[config.mk]
export PLATFORM = asap7
export DESIGN_NAME = mat_stream_loader
export DESIGN_NICKNAME = d
export VERILOG_FILES = /design/src/rtl/matmul_pkg.sv /design/src/rtl/rc_counter.sv /design/src/rtl/mat_stream_loader.sv
export SDC_FILE = /design/constraint.sdc
export NUM_CORES = 1
export LEC_CHECK = 0
export BUFFER_PORTS_ARGS = -buffer_cell BUFx2_ASAP7_75t_R
export CORE_UTILIZATION = 25
export CORNER = TC
export CTS_CLUSTER_SIZE = 14
export DETAILED_ROUTE_END_ITERATION = 8
export GPL_TIMING_DRIVEN = 0
export PLACE_DENSITY = 0.44
export SLEW_MARGIN = 10
export SYNTH_ARGS = -nofsm -noshare
export SYNTH_HDL_FRONTEND = slang
export SYNTH_HIERARCHICAL = 1
export SYNTH_MINIMUM_KEEP_SIZE = 0
export SYNTH_SLANG_ARGS = --single-unit
[constraint.sdc]
# times in ps, capacitances in fF
create_clock -name clk -period 360 [get_ports clk]
set_input_delay 18 -clock clk [delete_from_list [all_inputs] [get_ports clk]]
set_output_delay 18 -clock clk [all_outputs]
set_load 3 [all_outputs]
[src/rtl/matmul_pkg.sv]
// Shared types and sizing helpers for the matmul block and its operand loaders.
package matmul_pkg;

    // Element width that matmul and the loaders agree on by default.
    localparam int MM_DATA_WIDTH = 16;

    // Loader states: FILL accepts elements, FULL presents the finished matrix.
    typedef enum logic [0:0] {
        FILL = 1'b0,
        FULL = 1'b1
    } loader_state_t;

    // Width of a counter that must be able to hold the value n.
    function automatic int cnt_width(input int n);
        return $clog2(n + 1);
    endfunction

    // Width of an index ranging over 0..n-1, never narrower than one bit.
    function automatic int idx_width(input int n);
        return (n > 1) ? $clog2(n) : 1;
    endfunction

endpackage

[src/rtl/rc_counter.sv]
// Row/column position counter for row-major matrix filling. Tracks the
// element count alongside row/col and flags the last index of the matrix.
module rc_counter
    import matmul_pkg::*;
#(
    parameter int ROWS = 4,
    parameter int COLS = 4,
    localparam int RW  = idx_width(ROWS),
    localparam int CW  = idx_width(COLS),
    localparam int NW  = cnt_width(ROWS * COLS)
) (
    input  logic          clk,
    input  logic          rst_n,
    input  logic          zero,
    input  logic          inc,
    output logic [RW-1:0] row,
    output logic [CW-1:0] col,
    output logic [NW-1:0] count,
    output logic          last_idx
);

    localparam logic [RW-1:0] ROW_MAX = RW'(ROWS - 1);
    localparam logic [CW-1:0] COL_MAX = CW'(COLS - 1);

    logic [RW-1:0] row_q, row_d;
    logic [CW-1:0] col_q, col_d;
    logic [NW-1:0] count_q, count_d;

    // Next position: synchronous zero wins, otherwise step col with row carry.
    always_comb begin
        row_d   = row_q;
        col_d   = col_q;
        count_d = count_q;
        if (zero) begin
            row_d   = '0;
            col_d   = '0;
            count_d = '0;
        end else if (inc) begin
            count_d = count_q + 1'b1;
            if (col_q == COL_MAX) begin
                col_d = '0;
                row_d = (row_q == ROW_MAX) ? '0 : row_q + 1'b1;
            end else begin
                col_d = col_q + 1'b1;
            end
        end
    end

    // Position registers.
    always_ff @(posedge clk or negedge rst_n) begin
        if (!rst_n) begin
            row_q   <= '0;
            col_q   <= '0;
            count_q <= '0;
        end else begin
            row_q   <= row_d;
            col_q   <= col_d;
            count_q <= count_d;
        end
    end

    assign row      = row_q;
    assign col      = col_q;
    assign count    = count_q;
    assign last_idx = (row_q == ROW_MAX) && (col_q == COL_MAX);

endmodule

[src/rtl/mat_stream_loader.sv]
// Operand loader for matmul: collects a row-major element stream into a
// ROWS x COLS register array and hands the whole matrix over with valid/ready.
module mat_stream_loader
    import matmul_pkg::*;
#(
    parameter int DATA_WIDTH = MM_DATA_WIDTH,
    parameter int ROWS       = 4,
    parameter int COLS       = 4,
    localparam int NW        = cnt_width(ROWS * COLS)
) (
    input  logic                                          clk,
    input  logic                                          reset,
    input  logic                                          clear,
    input  logic                                          in_valid,
    input  logic signed [DATA_WIDTH-1:0]                  in_data,
    input  logic                                          in_last,
    output logic                                          in_ready,
    output logic signed [ROWS-1:0][COLS-1:0][DATA_WIDTH-1:0] mat_out,
    output logic                                          mat_valid,
    input  logic                                          mat_ready,
    output logic [NW-1:0]                                 fill_count,
    output logic                                          err
);

    localparam int RW = idx_width(ROWS);
    localparam int CW = idx_width(COLS);

    loader_state_t state_q, state_d;
    logic          err_q, err_d;
    logic signed [ROWS-1:0][COLS-1:0][DATA_WIDTH-1:0] mat_q, mat_d;

    logic          accept;
    logic          wr_en;
    logic          cnt_zero;
    logic          cnt_inc;
    logic [RW-1:0] row;
    logic [CW-1:0] col;
    logic [NW-1:0] count;
    logic          last_idx;

    rc_counter #(
        .ROWS (ROWS),
        .COLS (COLS)
    ) u_rc_counter (
        .clk      (clk),
        .rst_n    (reset),
        .zero     (cnt_zero),
        .inc      (cnt_inc),
        .row      (row),
        .col      (col),
        .count    (count),
        .last_idx (last_idx)
    );

    // Ready depends only on registered state; held low while reset is asserted.
    assign in_ready = (state_q == FILL) && reset;
    assign accept   = in_valid && in_ready;

    // Control: clear overrides everything, then framing checks on accept,
    // then the FULL -> FILL return on mat_ready.
    always_comb begin
        state_d  = state_q;
        err_d    = 1'b0;
        wr_en    = 1'b0;
        cnt_zero = 1'b0;
        cnt_inc  = 1'b0;
        if (clear) begin
            state_d  = FILL;
            cnt_zero = 1'b1;
        end else begin
            case (state_q)
                FILL: begin
                    if (accept) begin
                        wr_en = 1'b1;
                        if (last_idx && in_last) begin
                            state_d  = FULL;
                            cnt_zero = 1'b1;
                        end else if (last_idx || in_last) begin
                            err_d    = 1'b1;
                            cnt_zero = 1'b1;
                        end else begin
                            cnt_inc = 1'b1;
                        end
                    end
                end
                FULL: begin
                    if (mat_ready) begin
                        state_d = FILL;
                    end
                end
                default: begin
                    state_d  = FILL;
                    cnt_zero = 1'b1;
                end
            endcase
        end
    end

    // Element write into the held matrix; entries are never cleared by framing.
    always_comb begin
        mat_d = mat_q;
        if (wr_en) begin
            mat_d[row][col] = in_data;
        end
    end

    // State, error pulse and matrix storage.
    always_ff @(posedge clk or negedge reset) begin
        if (!reset) begin
            state_q <= FILL;
            err_q   <= 1'b0;
            mat_q   <= '0;
        end else begin
            state_q <= state_d;
            err_q   <= err_d;
            mat_q   <= mat_d;
        end
    end

    assign mat_valid  = (state_q == FULL);
    assign mat_out    = mat_q;
    assign fill_count = count;
    assign err        = err_q;

endmodule

* Word-level counts from Yosys, hierarchy flattened
Cells that the tools add are included.
Storage, ports and cells: register bits after elaboration 267, bits in latches 0, memory bits (writable) 0, bits in read-only memories 0, input port bits 22, output and inout port bits 264, logic and storage cells 77, memories kept 0
Operators by class: $add $sub $neg 3, $mul 0, div/mod/pow operators 0, $lt $le $gt $ge 4, equality and inequality tests 2, shift-type cells 0, multiplexer cells 36, bitwise logic cells 1, reductions and logical operators 10
Operator list (count):
- $bwmux W256 | 1
- $demux W64 S2 | 1
- $mux W64 | 1
- $demux W16 S2 | 1
- $mux W1 | 21
- $mux W16 | 1
- $mux W2 | 7
- $mux W5 | 2
- $logic_and A1 B1 Y1 | 6
- $lt A2 B3 Y1 const B | 2
- $add A5 B1 Y5 const B | 1
- $add A2 B1 Y2 const B | 2
- $eq A2 B2 Y1 const B | 2
- $ge A2 B1 Y1 const B | 2
- $reduce_bool A2 Y1 | 2
- $pmux W1 S2 | 1
- $reduce_and A2 Y1 | 1
- $logic_or A1 B1 Y1 | 1
- $not A1 Y1 | 1

* Logic depth before layout (Yosys ltp)
Gate-level depths: netlist (run 1).
word-level depth 10, mapped depth 10, depth with buffers taken out 9

* By module
Netlist (run 1), hierarchy kept.
Modules (own cells, without submodules):
- mat_stream_loader | times used 1, cells each 1173, area each 168.632 um^2, sequential area each 97.803 um^2
- rc_counter | times used 1, cells each 46, area each 6.605 um^2, sequential area each 3.412 um^2

* Least setup slack after synthesis (run 1)
Ideal clock, no wire load.
kind register to register, start point reg u_rc_counter.col_q[0] (netlist: u_rc_counter/col[0]), end point reg u_rc_counter.count_q[4] (netlist: u_rc_counter/count[4]), library setup time 18.6 ps, arrival time 281.2 ps, required time 341.4 ps, slack 60.2 ps, cell stages (with the launch flop) 10, buffers on the path 0, clock period less this slack 299.8 ps, cell sequence DFFASRHQNx1 > OR4x1 > INVx1 > OR2x2 > OR2x2 > INVx1 > INVx4 > OR5x1 > XNOR2x1 > AND2x4
On the way: word-level cells in the longest chain between the ends 9, elaborated cells on any way between the ends 16, those cells by class eq/ne (1); mux (11); reduce/logical (4)
Ends and longest elaborated chain:
- start: declaration | RTL line rc_counter.sv:26 | logic [CW-1:0] col_q, col_d;
- start signal: assignment | RTL line rc_counter.sv:57 | col_q <= col_d;
- $eq A2 B2 Y1 (*) | RTL line rc_counter.sv:65 | assign last_idx = (row_q == ROW_MAX) && (col_q == COL_MAX);
- $logic_and A1 B1 Y1 (*) | RTL line rc_counter.sv:65
- named net last_idx | RTL line mat_stream_loader.sv:39 | logic last_idx;
- $logic_or A1 B1 Y1 | RTL line mat_stream_loader.sv:78 | end else if (last_idx || in_last) begin
- $mux W1 | RTL line mat_stream_loader.sv:78
- $mux W1 (*) | RTL line mat_stream_loader.sv:75 | if (last_idx && in_last) begin
- $mux W1 (*) | RTL line mat_stream_loader.sv:73 | if (accept) begin
- $mux W1 (*) | RTL line mat_stream_loader.sv:71 | case (state_q)
- $mux W1 (*) | RTL line mat_stream_loader.sv:67 | if (clear) begin
- named net cnt_inc | RTL line mat_stream_loader.sv:35 | logic cnt_inc;
- $reduce_bool A2 Y1 (no source line) (*)
- end signal: assignment | RTL line rc_counter.sv:58 | count_q <= count_d;
- end: declaration | RTL line rc_counter.sv:27 | logic [NW-1:0] count_q, count_d;
The timed path passes the listed nets; every way through them passes the cells marked *. A chain may end at the register's enable or synchronous reset.

* Worst setup path in the final report (run 1)
start point reg u_rc_counter.col_q[1] (netlist: u_rc_counter/col[1]), end point reg mat_q (netlist bit mat_out[64])
On the way: word-level cells in the longest chain between the ends 7, elaborated cells on any way between the ends 8, those cells by class order compare (2); mux (5); reduce/logical (1)
Ends and longest elaborated chain:
- $lt A2 B3 Y1 (implied by the code) or $ge A2 B1 Y1 (tied branches) | RTL line mat_stream_loader.sv:103 | mat_d[row][col] = in_data;
- $logic_and A1 B1 Y1 (implied by the code) | RTL line mat_stream_loader.sv:103
- $mux W16 (implied by the code) | RTL line mat_stream_loader.sv:103
- $demux W16 S2 (*) | RTL line mat_stream_loader.sv:103
- $mux W64 (implied by the code) (*) | RTL line mat_stream_loader.sv:103
- $demux W64 S2 (*) | RTL line mat_stream_loader.sv:103
- $bwmux W256 (*) | RTL line mat_stream_loader.sv:103
- end signal: assignment | RTL line mat_stream_loader.sv:116 | mat_q <= mat_d;
- end: declaration | RTL line mat_stream_loader.sv:30 | logic signed [ROWS-1:0][COLS-1:0][DATA_WIDTH-1:0] mat_q, mat_d;
Mark *: on every way between the ends. The rest lies on a longest branch, timed or not.

==> results by group, run 1 <==
Finish
  – Final nets: 1871
  – Area growth, synth to finish: 30.1%
  – Diodes inserted: 0
  – Share of cells above drive strength 1: 0.334
  – Fillers: 3497
  – Non-Filler Instances: 2092
  – Final Util: 0.330
  – Most frequent cells in the layout: 399 x BUFx2, 275 x INVx1, 267 x DFFASRHQNx1, 267 x TIEHIx1, 231 x AO21x1
  – Commonest non-fill, non-tap cell in the layout: BUFx2

Placed design
  – Post-placement cell count: 2015
  – DP HPWL: 4120 microns
  – Gp weighted congestion: 0.540
  – IO Port Bufs: 285

Clock network
  – Clock net sink count: 267
  – CTS max path bufs: 3
  – Clock-pin slew on the worst setup and hold paths: 15 ps
  – Num CTS Buffers: 23
  – CTS root buf: BUFx8
  – CTS tree: done
  – Worst-Skew Late Latency: 93 ps
  – # H-tree levels: 1

Setup path
  – Most used cell, CP: INVx1
  – R2R Setup Slk: 16 ps
  – Crit path launch type: flop
  – WP data required: 431 ps
  – Crit path largest cell delay: 69 ps
  – R2r worst-path depth: 7
  – Reg2reg start: u_rc_counter/col[1]$_DFFE_PN0P_
  – CP max-delay cell: DFFASRHQNx1
  – Cells along the critical path: INVx1, INVx1, AND4x2, BUFx3, BUFx2, AO21x1, OA21x2
  – Critical path class: flop to flop
  – Crit Reg-Reg Endpoint: mat_out[64]$_DFFE_PN0P_
  – CP arrival: 414 ps
  – Critical Path Fanout Max: 10
  – Crit end category: flop

Global routing
  – Number of global-route vias before repair: 12500
  – Largest net degree at the start of global routing: 90
  – GRT Total Usage: 0.0886
  – First-pass GRT wire length: 8490 microns
  – GR Overflow Total: 0

Run
  – Max_cap viols: 0

Detailed routing
  – DR pass1 iterations: 4
  – M3 wire length: 2860 microns
  – DRT antenna net count: 0
  – Vias: 14000
  – WL M2: 2440 microns
  – Routed WL: 6120 microns
  – Drt drc: 0
  – Vias per cell: 6.68
  – M4 Routed Length: 617 microns
  – Routed length per instance: 2.92 microns
  – Initial drt markers: 280

Synth
  – Cell count after synthesis: 1219
  – Register area share after synthesis: 0.578
  – Synthesis Warnings: 33
  – Mapped cell area: 175 sq um
  – Post-synth cell types: 29
  – Yosys reg bits: 267
  – Avg Cell Area, Syn: 0.144 sq um

Timing
  – Slew Viols, Final: 0
  – Tcrit/Tclk final: 0.954
  – Hold slack: 1.01 ps
  – Final setup fails: 0
  – Clock Skews: 8.80 ps
  – Final min period: 344 ps
  – Measured slew at the worst slew-check pin: 178 ps
  – Final setup TNS: 0 ps
  – Fin. Hold Viols: 0
  – Achievable frequency: 2.91 GHz
  – Headroom to the max-slew limit: 0.443
  – RSZ-0062 raised after global routing: no

Power
  – Internal power: 1060 uW
  – Pwr Density: 6820 nW/um^2
  – Logic pwr share: 0.150
  – LEAKAGE: 0.191 uW
  – Sw Ratio: 0.318
  – Clock share of power: 0.484
  – Reg power frac: 0.366
  – Peak VDD IR: 3.50 mV
  – Sw power: 495 uW

Floorplan
  – Area of the core: 692 sq um
  – Starting Density: 0.253
  – I/O pin count: 286
  – DIE HEIGHT: 28.5 microns
  – DIE AREA: 811 sq um
  – Die Wd: 28.5 microns
  – Rows: 97

Worst hold path
  – Hold Crit Class: input pin to asynchronous set/reset pin

Run status
  – Run status: finished clean
## stage by stage
step	area (sq um)	power (uW)	setup WS, ps
floorplan	187	709	60.2
finish	228	1550	16.4
detailed placement	216	800	-123
CTS	228	1570	6.43
global placement	215	796	-602
global route	228	1610	4.48
## how the worst max path moves through the flow
stage	start	end	slack (ps)	depth (start not counted)
after floorplan	u_rc_counter/col[0]$_DFFE_PN0P_	u_rc_counter/count[4]$_DFFE_PN0P_	60	9
after global placement	reset	u_rc_counter/count[4]$_DFFE_PN0P_	-602	11
after detailed placement	reset	u_rc_counter/count[4]$_DFFE_PN0P_	-123	13
after CTS	u_rc_counter/col[1]$_DFFE_PN0P_	mat_out[27]$_DFFE_PN0P_	6	7
after global routing	u_rc_counter/col[1]$_DFFE_PN0P_	mat_out[28]$_DFFE_PN0P_	4	7
final	u_rc_counter/col[1]$_DFFE_PN0P_	mat_out[64]$_DFFE_PN0P_	16	7
## cell type report
class	instances	area [sq um]	share of cell area
flip-flops and latches	267	101	0.444
multi-input cells	586	54.6	0.239
repair buffers	340	26.6	0.117
inverters	278	12.3	0.0538
tie cells	267	11.7	0.0512
plain buffers	86	7.22	0.0316
well taps	243	7.09	0.0311
clock buffers	24	7.01	0.0308
clock inverters	1	0.350	0.00153
## synth_stat cells (all sizes together)
master / count / area share
AND4: 4 / 0.0024
AO21: 242 / 0.12
OR5: 3 / 0.0020
OR2: 3 / 0.0015
AND5: 2 / 0.0033
XNOR2: 5 / 0.0047
OR4: 7 / 0.0042
BUF: 86 / 0.041
OA21: 129 / 0.075
AOI21: 1 / 0.00067
DFFASRHQN: 267 / 0.58
TIEHI: 2 / 0.00050
AND2: 11 / 0.0065
NOR2: 3 / 0.0015
INV: 278 / 0.070
AND3: 140 / 0.070
OR3: 5 / 0.0025
NAND2: 31 / 0.015
## power by group through the flow
stage	Sequential, uW	Clock, uW	Combinational, uW
2_1_floorplan	579	0	129
3_3_place_gp	582	0	215
3_5_place_dp	580	0	220
4_1_cts	569	764	234
5_1_grt	569	791	246
6_report	569	753	233
## state kept, by name (all words and copies together) (netlist names)
name	count
err	1
u_rc_counter/row	2
u_rc_counter/col	2
u_rc_counter/count	5
mat_valid	1
mat_out	256
## cell families (layout without fill, tap and decap cells)
family | Yosys count | in the layout | share of synthesized area
AOI/OAI and AO/OA | 372 | 372 | 0.198
xor gates and xnor gates | 5 | 5 | 0.00474
buffers and inverters | 364 | 729 | 0.110
DFF | 267 | 267 | 0.578
other | 2 | 267 | 0.000499
and+or+nand+nor | 209 | 209 | 0.109
## per-layer routing
layer | part of all wire | GRT usage
M7 | 0 | 0
M6 | 0 | 0
M4 | 0.10 | 0.0340
M5 | 0.034 | 0.0163
M2 | 0.40 | 0.208
M3 | 0.47 | 0.176
## worst max-delay path, delay by kind of cell, from the launching register on
family	cells	cell delay (ps)
buffers and inverters	4	143
flip-flops	1	69
AND/OR/NAND/NOR	1	57
AO/OA/AOI/OAI	2	46
## what timing repair did
action | in CTS | in global routing
endpoints found under the hold margin | 211 | 36
hold buffers | 48 | 1
endpoints found under the setup margin | 5 | 86
gates cloned | 2 | 0
pin swaps | 0 | 1
setup buffers | 1 | 1
Power figures use the tool's default switching activity.
==> inputs of run 2 (changes only) <==
--- a/config.mk
+++ b/config.mk
@@ -6,12 +6,14 @@
 export NUM_CORES = 1
 export LEC_CHECK = 0
 export BUFFER_PORTS_ARGS = -buffer_cell BUFx2_ASAP7_75t_R
-export CORE_UTILIZATION = 25
+export CORE_ASPECT_RATIO = 2
+export CORE_UTILIZATION = 30
 export CORNER = TC
+export CTS_CLUSTER_DIAMETER = 50
 export CTS_CLUSTER_SIZE = 14
 export DETAILED_ROUTE_END_ITERATION = 8
 export GPL_TIMING_DRIVEN = 0
-export PLACE_DENSITY = 0.44
+export PLACE_DENSITY = 0.51
 export SLEW_MARGIN = 10
 export SYNTH_ARGS = -nofsm -noshare
 export SYNTH_HDL_FRONTEND = slang
==> run 2 against run 1 <==
Clock-buffer cell count is the same; die area shrank 15%; non-clock buffer count shrank 1; largest power group unchanged; via count shrank 2.7%; power shrank 0.69%; first-iteration DRC count grew 21%; setup slack gained 4.6 ps; final cell count grew 0.43%; critical path type unchanged; combinational power shrank 4%.
==> results by group, run 2 (synthesis results as in run 1) <==
Placed design
  – Place WS: -44.3 ps
  – DP HPWL: 3730 microns
  – Post-placement cell count: 2024
  – Gp weighted congestion: 0.549
  – IO Port Bufs: 285
  – Cell area after placement: 216 sq um

Global routing
  – Largest net degree at the start of global routing: 85
  – GR Overflow Total: 0
  – GRT Total Usage: 0.0914
  – First-pass GRT wire length: 7650 microns
  – Number of global-route vias before repair: 11700

Timing
  – Tcrit/Tclk final: 0.942
  – RSZ-0062 raised after global routing: no
  – Final setup fails: 0
  – Clock Skews: 10.9 ps
  – Hold slack: 4.64 ps
  – Achievable frequency: 2.95 GHz
  – Final min period: 339 ps
  – Slew Viols, Final: 0
  – Measured slew at the worst slew-check pin: 206 ps
  – Final worst setup slack: 21.0 ps
  – Fin. Hold Viols: 0
  – Headroom to the max-slew limit: 0.357

Detailed routing
  – Drt drc: 0
  – Initial drt markers: 340
  – Routed WL: 5320 microns
  – Vias per cell: 6.47
  – Vias: 13600
  – DRT antenna net count: 0
  – Routed length per instance: 2.53 microns
  – DR pass1 iterations: 4

Finish
  – Most frequent cells in the layout: 401 x BUFx2, 276 x INVx1, 267 x DFFASRHQNx1, 267 x TIEHIx1, 231 x AO21x1
  – Area growth, synth to finish: 30.0%
  – Final Cell Area: 228 sq um
  – Share of cells above drive strength 1: 0.333
  – Commonest non-fill, non-tap cell in the layout: BUFx2
  – Diodes inserted: 0
  – Non-Filler Instances: 2101
  – Final nets: 1870
  – Max FFs per register: 256

Run
  – Max_cap viols: 0

Worst hold path
  – Hold Crit Class: input pin to asynchronous set/reset pin

Clock network
  – CTS tree: done
  – CTS max path bufs: 3
  – Clock-pin slew on the worst setup and hold paths: 16 ps
  – Num CTS Buffers: 23
  – # H-tree levels: 1
  – CTS root buf: BUFx8
  – Worst-Skew Late Latency: 94 ps
  – Clock net sink count: 267
  – Setup bufs post-CTS: 0

Setup path
  – Most used cell, CP: INVx1
  – R2r worst-path depth: 7
  – CP max-delay cell: DFFASRHQNx1
  – WP data required: 432 ps
  – Crit path launch type: flop
  – CP arrival: 411 ps
  – Crit path largest cell delay: 68 ps
  – Crit Reg-Reg Endpoint: mat_out[65]$_DFFE_PN0P_
  – Crit end category: flop
  – Reg2reg start: u_rc_counter/col[1]$_DFFE_PN0P_
  – Critical Path Source: u_rc_counter/col[1]$_DFFE_PN0P_
  – CP Capture Point: mat_out[65]$_DFFE_PN0P_
  – Critical Path Fanout Max: 10
  – R2R Setup Slk: 21 ps
  – Cells along the critical path: INVx1, INVx1, AND4x2, BUFx3, BUFx2, AO21x1, OA21x2
  – Critical path class: flop to flop

Floorplan
  – Rows: 126
  – DIE AREA: 691 sq um
  – Starting Density: 0.303
  – I/O pin count: 286
  – DIE HEIGHT: 36.2 microns
  – Die Wd: 19.1 microns
  – Area of the core: 579 sq um

Power
  – Peak VDD IR: 3.15 mV
  – LEAKAGE: 0.190 uW
  – Pwr Density: 6780 nW/um^2
  – Total Power: 1540 uW

Run status
  – Run status: finished clean
==> run 2: worst min-delay path by stage <==
stage	from	end	slack (ps)
floorplan	reset	err$_DFF_PN0_	-3
global placement	mat_ready	mat_valid$_DFF_PN0_	52
detailed placement	reset	mat_out[136]$_DFFE_PN0P_	26
CTS	in_valid	mat_valid$_DFF_PN0_	0.7
global route	in_data[1]	mat_out[193]$_DFFE_PN0P_	3
finish	reset	mat_out[60]$_DFFE_PN0P_	5
==> run 2: cell type report <==
| class | count | area [sq um] |
|---|---|---|
| buffer | 86 | 7.10 |
| clock buffer | 24 | 7.01 |
| clock inverter | 2 | 0.496 |
| fill | 3117 | 351 |
| inverter | 278 | 12.2 |
| multi-input combinational | 586 | 54.6 |
| sequential | 267 | 101 |
| tap | 252 | 7.35 |
| tie | 267 | 11.7 |
| timing repair buffer | 339 | 26.1 |
==> run 2: stage by stage <==
stage | setup TNS [ps] | util
2_1_floorplan | 0 | -
3_3_place_gp | -173114 | 0.371
3_5_place_dp | -565 | 0.374
4_1_cts | 0 | 0.394
5_1_grt | 0 | 0.394
6_report | 0 | 0.394
==> run 2: repair_timing <==
item                                   CTS  global route
hold buffers                            50             1
endpoints found under the hold margin  312             1
setup endpoints to repair                0            45
==> run 2: layer usage <==
layer / wire (microns) / global-route usage / share of wire
M7: 0 / 0 / 0
M6: 6 / 0 / 0.0011
M5: 74 / 0.0115 / 0.014
M4: 703 / 0.0410 / 0.13
M3: 2290 / 0.164 / 0.43
M2: 2240 / 0.236 / 0.42
==> run 2: where the power goes <==
group | internal [uW] | switching [uW] | leakage (uW)
Sequential | 561 | 8.07 | 0.0395
Clock | 416 | 335 | 0.0115
Combinational | 83.2 | 140 | 0.139
Total | 1060 | 483 | 0.190
==> run 2: critical path, delay by kind of cell, from the launching register on <==
family | cells | cell delay, ps
AOI/OAI and AO/OA | 2 | 45
buffers and inverters | 4 | 141
and+or+nand+nor | 1 | 56
DFF | 1 | 68
==> inputs of run 3 (changes only) <==
--- a/config.mk
+++ b/config.mk
@@ -6,6 +6,8 @@
 export NUM_CORES = 1
 export LEC_CHECK = 0
 export BUFFER_PORTS_ARGS = -buffer_cell BUFx2_ASAP7_75t_R
+export CELL_PAD_IN_SITES_DETAIL_PLACEMENT = 1
+export CELL_PAD_IN_SITES_GLOBAL_PLACEMENT = 1
 export CORE_ASPECT_RATIO = 2
 export CORE_UTILIZATION = 30
 export CORNER = TC
@@ -13,10 +15,8 @@
 export CTS_CLUSTER_SIZE = 14
 export DETAILED_ROUTE_END_ITERATION = 8
 export GPL_TIMING_DRIVEN = 0
-export PLACE_DENSITY = 0.51
+export PLACE_DENSITY = 0.6
 export SLEW_MARGIN = 10
 export SYNTH_ARGS = -nofsm -noshare
 export SYNTH_HDL_FRONTEND = slang
-export SYNTH_HIERARCHICAL = 1
-export SYNTH_MINIMUM_KEEP_SIZE = 0
 export SYNTH_SLANG_ARGS = --single-unit
==> run 3 against run 2 <==
Die area grew 0.78%; setup slack gained 31 ps; clock power is essentially flat; sequential share of layout area shrank 0.26 points; clock skew shrank 2.2 ps; highest routed layer is now M5.
==> results by group, run 3 <==
Timing
  – Measured slew at the worst slew-check pin: 218 ps
  – Fin. Hold Viols: 0
  – Headroom to the max-slew limit: 0.318
  – RSZ-0062 raised after global routing: no
  – Clock Skews: 8.64 ps
  – Slew Viols, Final: 0
  – Tcrit/Tclk final: 0.855
  – Final min period: 308 ps
  – Final setup fails: 0
  – Final setup TNS: 0 ps
  – Achievable frequency: 3.25 GHz

Detailed routing
  – Routed WL: 5880 microns
  – Vias: 13500
  – Vias per cell: 6.44
  – DR pass1 iterations: 4
  – Routed length per instance: 2.81 microns
  – Initial drt markers: 289
  – Drt drc: 0
  – DRT antenna net count: 0

Power
  – Pwr Density: 7880 nW/um^2
  – Clock share of power: 0.417
  – Logic pwr share: 0.194
  – Sw power: 581 uW
  – Peak VDD IR: 3.59 mV
  – Reg power frac: 0.389
  – Sw Ratio: 0.321
  – LEAKAGE: 0.189 uW
  – Internal power: 1230 uW

Clock network
  – Worst-Skew Late Latency: 94 ps
  – CTS tree: done
  – # H-tree levels: 1
  – Num CTS Buffers: 23
  – Clock-pin slew on the worst setup and hold paths: 14 ps
  – CTS root buf: BUFx8
  – CTS max path bufs: 3
  – Clock net sink count: 267

Synth
  – Largest area contributor in the netlist: DFFASRHQNx1
  – Register area share after synthesis: 0.573
  – Cell count after synthesis: 1213
  – Top_reg_cell synth: DFFASRHQNx1
  – FFs w/ async S/R, synth: 1.00
  – Mapped cell area: 177 sq um
  – Post-synth top cells: 270 x INVx1, 267 x DFFASRHQNx1, 214 x AO21x1
  – Post-synth top area share: 0.573
  – Yosys reg bits: 267
  – Avg Cell Area, Syn: 0.146 sq um
  – Synthesis Warnings: 1
  – Post-synth cell types: 33
  – Most frequent cell after synthesis: INVx1
  – Synth top area cells: DFFASRHQNx1 57%, AO21x1 11%, AND3x1 7.4%, INVx1 6.7%, AOI21x1 3.4%

Floorplan
  – I/O pin count: 286
  – DIE HEIGHT: 36.3 microns
  – DIE AREA: 696 sq um
  – Die Wd: 19.2 microns
  – Rows: 126
  – Starting Density: 0.303
  – Area of the core: 582 sq um

Placed design
  – DP HPWL: 4190 microns
  – IO Port Bufs: 283
  – Cell area after placement: 218 sq um
  – Gp weighted congestion: 0.549

Setup path
  – Critical Path Fanout Max: 10
  – R2R Setup Slk: 52 ps
  – Critical Path Source: u_rc_counter.row[1]$_DFFE_PN0P_
  – Crit path launch type: flop
  – R2r worst-path depth: 6
  – Crit Reg-Reg Endpoint: mat_out[201]$_DFFE_PN0P_
  – Crit path largest cell delay: 74 ps
  – Reg2reg start: u_rc_counter.row[1]$_DFFE_PN0P_
  – Critical path class: flop to flop
  – Crit end category: flop
  – Cells along the critical path: INVx1, AND4x1, BUFx2, AND2x2, BUFx2, AO21x1
  – CP max-delay cell: DFFASRHQNx1
  – WP data required: 430 ps
  – Most used cell, CP: BUFx2
  – CP arrival: 377 ps

Global routing
  – GRT Total Usage: 0.101
  – Largest net degree at the start of global routing: 83
  – M2 usage: 0.202
  – GR Overflow Total: 0
  – Number of global-route vias before repair: 12900
  – M3 GRT Util: 0.224
  – GR M4 Demand/Resource: 0.0329
  – Most Crowded Layer GR: M3
  – First-pass GRT wire length: 8410 microns

Run
  – Max_cap viols: 0

Finish
  – Diodes inserted: 0
  – Final Util: 0.394
  – Share of cells above drive strength 1: 0.305
  – Most frequent cells in the layout: 383 x BUFx2, 270 x INVx1, 267 x DFFASRHQNx1, 267 x TIEHIx1, 214 x AO21x1
  – Max FFs per register: 256
  – Final Cell Area: 229 sq um
  – Final nets: 1863
  – Area growth, synth to finish: 29.7%
  – Commonest non-fill, non-tap cell in the layout: BUFx2

Run status
  – Run status: finished clean

Worst hold path
  – Hold Crit Class: input pin to asynchronous set/reset pin
run 3: cell type report:
type,instances,area [sq um]
Tap cell,252,7.35
Tie cell,267,11.7
Inverter,275,12.1
Timing Repair Buffer,337,26.0
Multi-Input combinational cell,577,54.6
Buffer,93,8.70
Sequential cell,267,101
Clock buffer,24,7.01
Fill cell,3642,353
Clock inverter,2,0.496
run 3: per-layer routing:
metal / routed length, microns / vias up / share of wire
M7: 0 / - / 0
M6: 0 / 0 / 0
M5: 265 / 0 / 0.045
M4: 523 / 139 / 0.089
M3: 3060 / 750 / 0.52
M2: 2030 / 7801 / 0.35
M1: - / 4805 / -
run 3: kinds of logic after synthesis:
logic type,after synthesis,share of synthesized area
compound gates,352,0.191
xor+xnor,1,0.000908
buf+inv,368,0.118
flops,267,0.573
other cells,1,0.000248
simple gates,224,0.117
run 3: timing repair:
action | in CTS | in global routing
hold endpoints to repair | 292 | 0
setup buffers | 0 | 0
hold buffers | 51 | 0
run 3: worst max-delay path by stage:
stage / end / slack [ps] / depth (start not counted)
detailed placement: mat_out[237]$_DFFE_PN0P_ / -20 / 9
CTS: mat_out[205]$_DFFE_PN0P_ / 47 / 6
global route: mat_out[198]$_DFFE_PN0P_ / 33 / 6
floorplan: mat_out[133]$_DFFE_PN0P_ / 101 / 6
finish: mat_out[201]$_DFFE_PN0P_ / 52 / 6
global placement: mat_out[237]$_DFFE_PN0P_ / -526 / 8
run 3: worst max-delay path, delay by kind of cell (launching register included):
| kind | cells | cell delay [ps] |
|---|---|---|
| AOI/OAI and AO/OA | 1 | 25 |
| buffers and inverters | 3 | 104 |
| DFF | 1 | 74 |
| and+or+nand+nor | 2 | 78 |
run 3: power groups by stage:
stage                     combinational, uW  clock, uW  sequential, uW
after floorplan                         211          0             711
after global placement                  334          0             718
after detailed placement                341          0             715
after CTS                               354        763             703
after global routing                    370        792             705
final                                   351        753             703
run 3: through the flow:
stage | power (uW) | hold slack [ps] | setup slack, ps | cells
after floorplan | 922 | -3.16 | 101 | 1479
after global placement | 1050 | 49.7 | -526 | 2014
after detailed placement | 1060 | 29.3 | -20.4 | 2017
after CTS | 1820 | 1.34 | 46.6 | 2094
after global routing | 1870 | 0.739 | 32.6 | 2094
final | 1810 | 3.16 | 52.1 | 2094
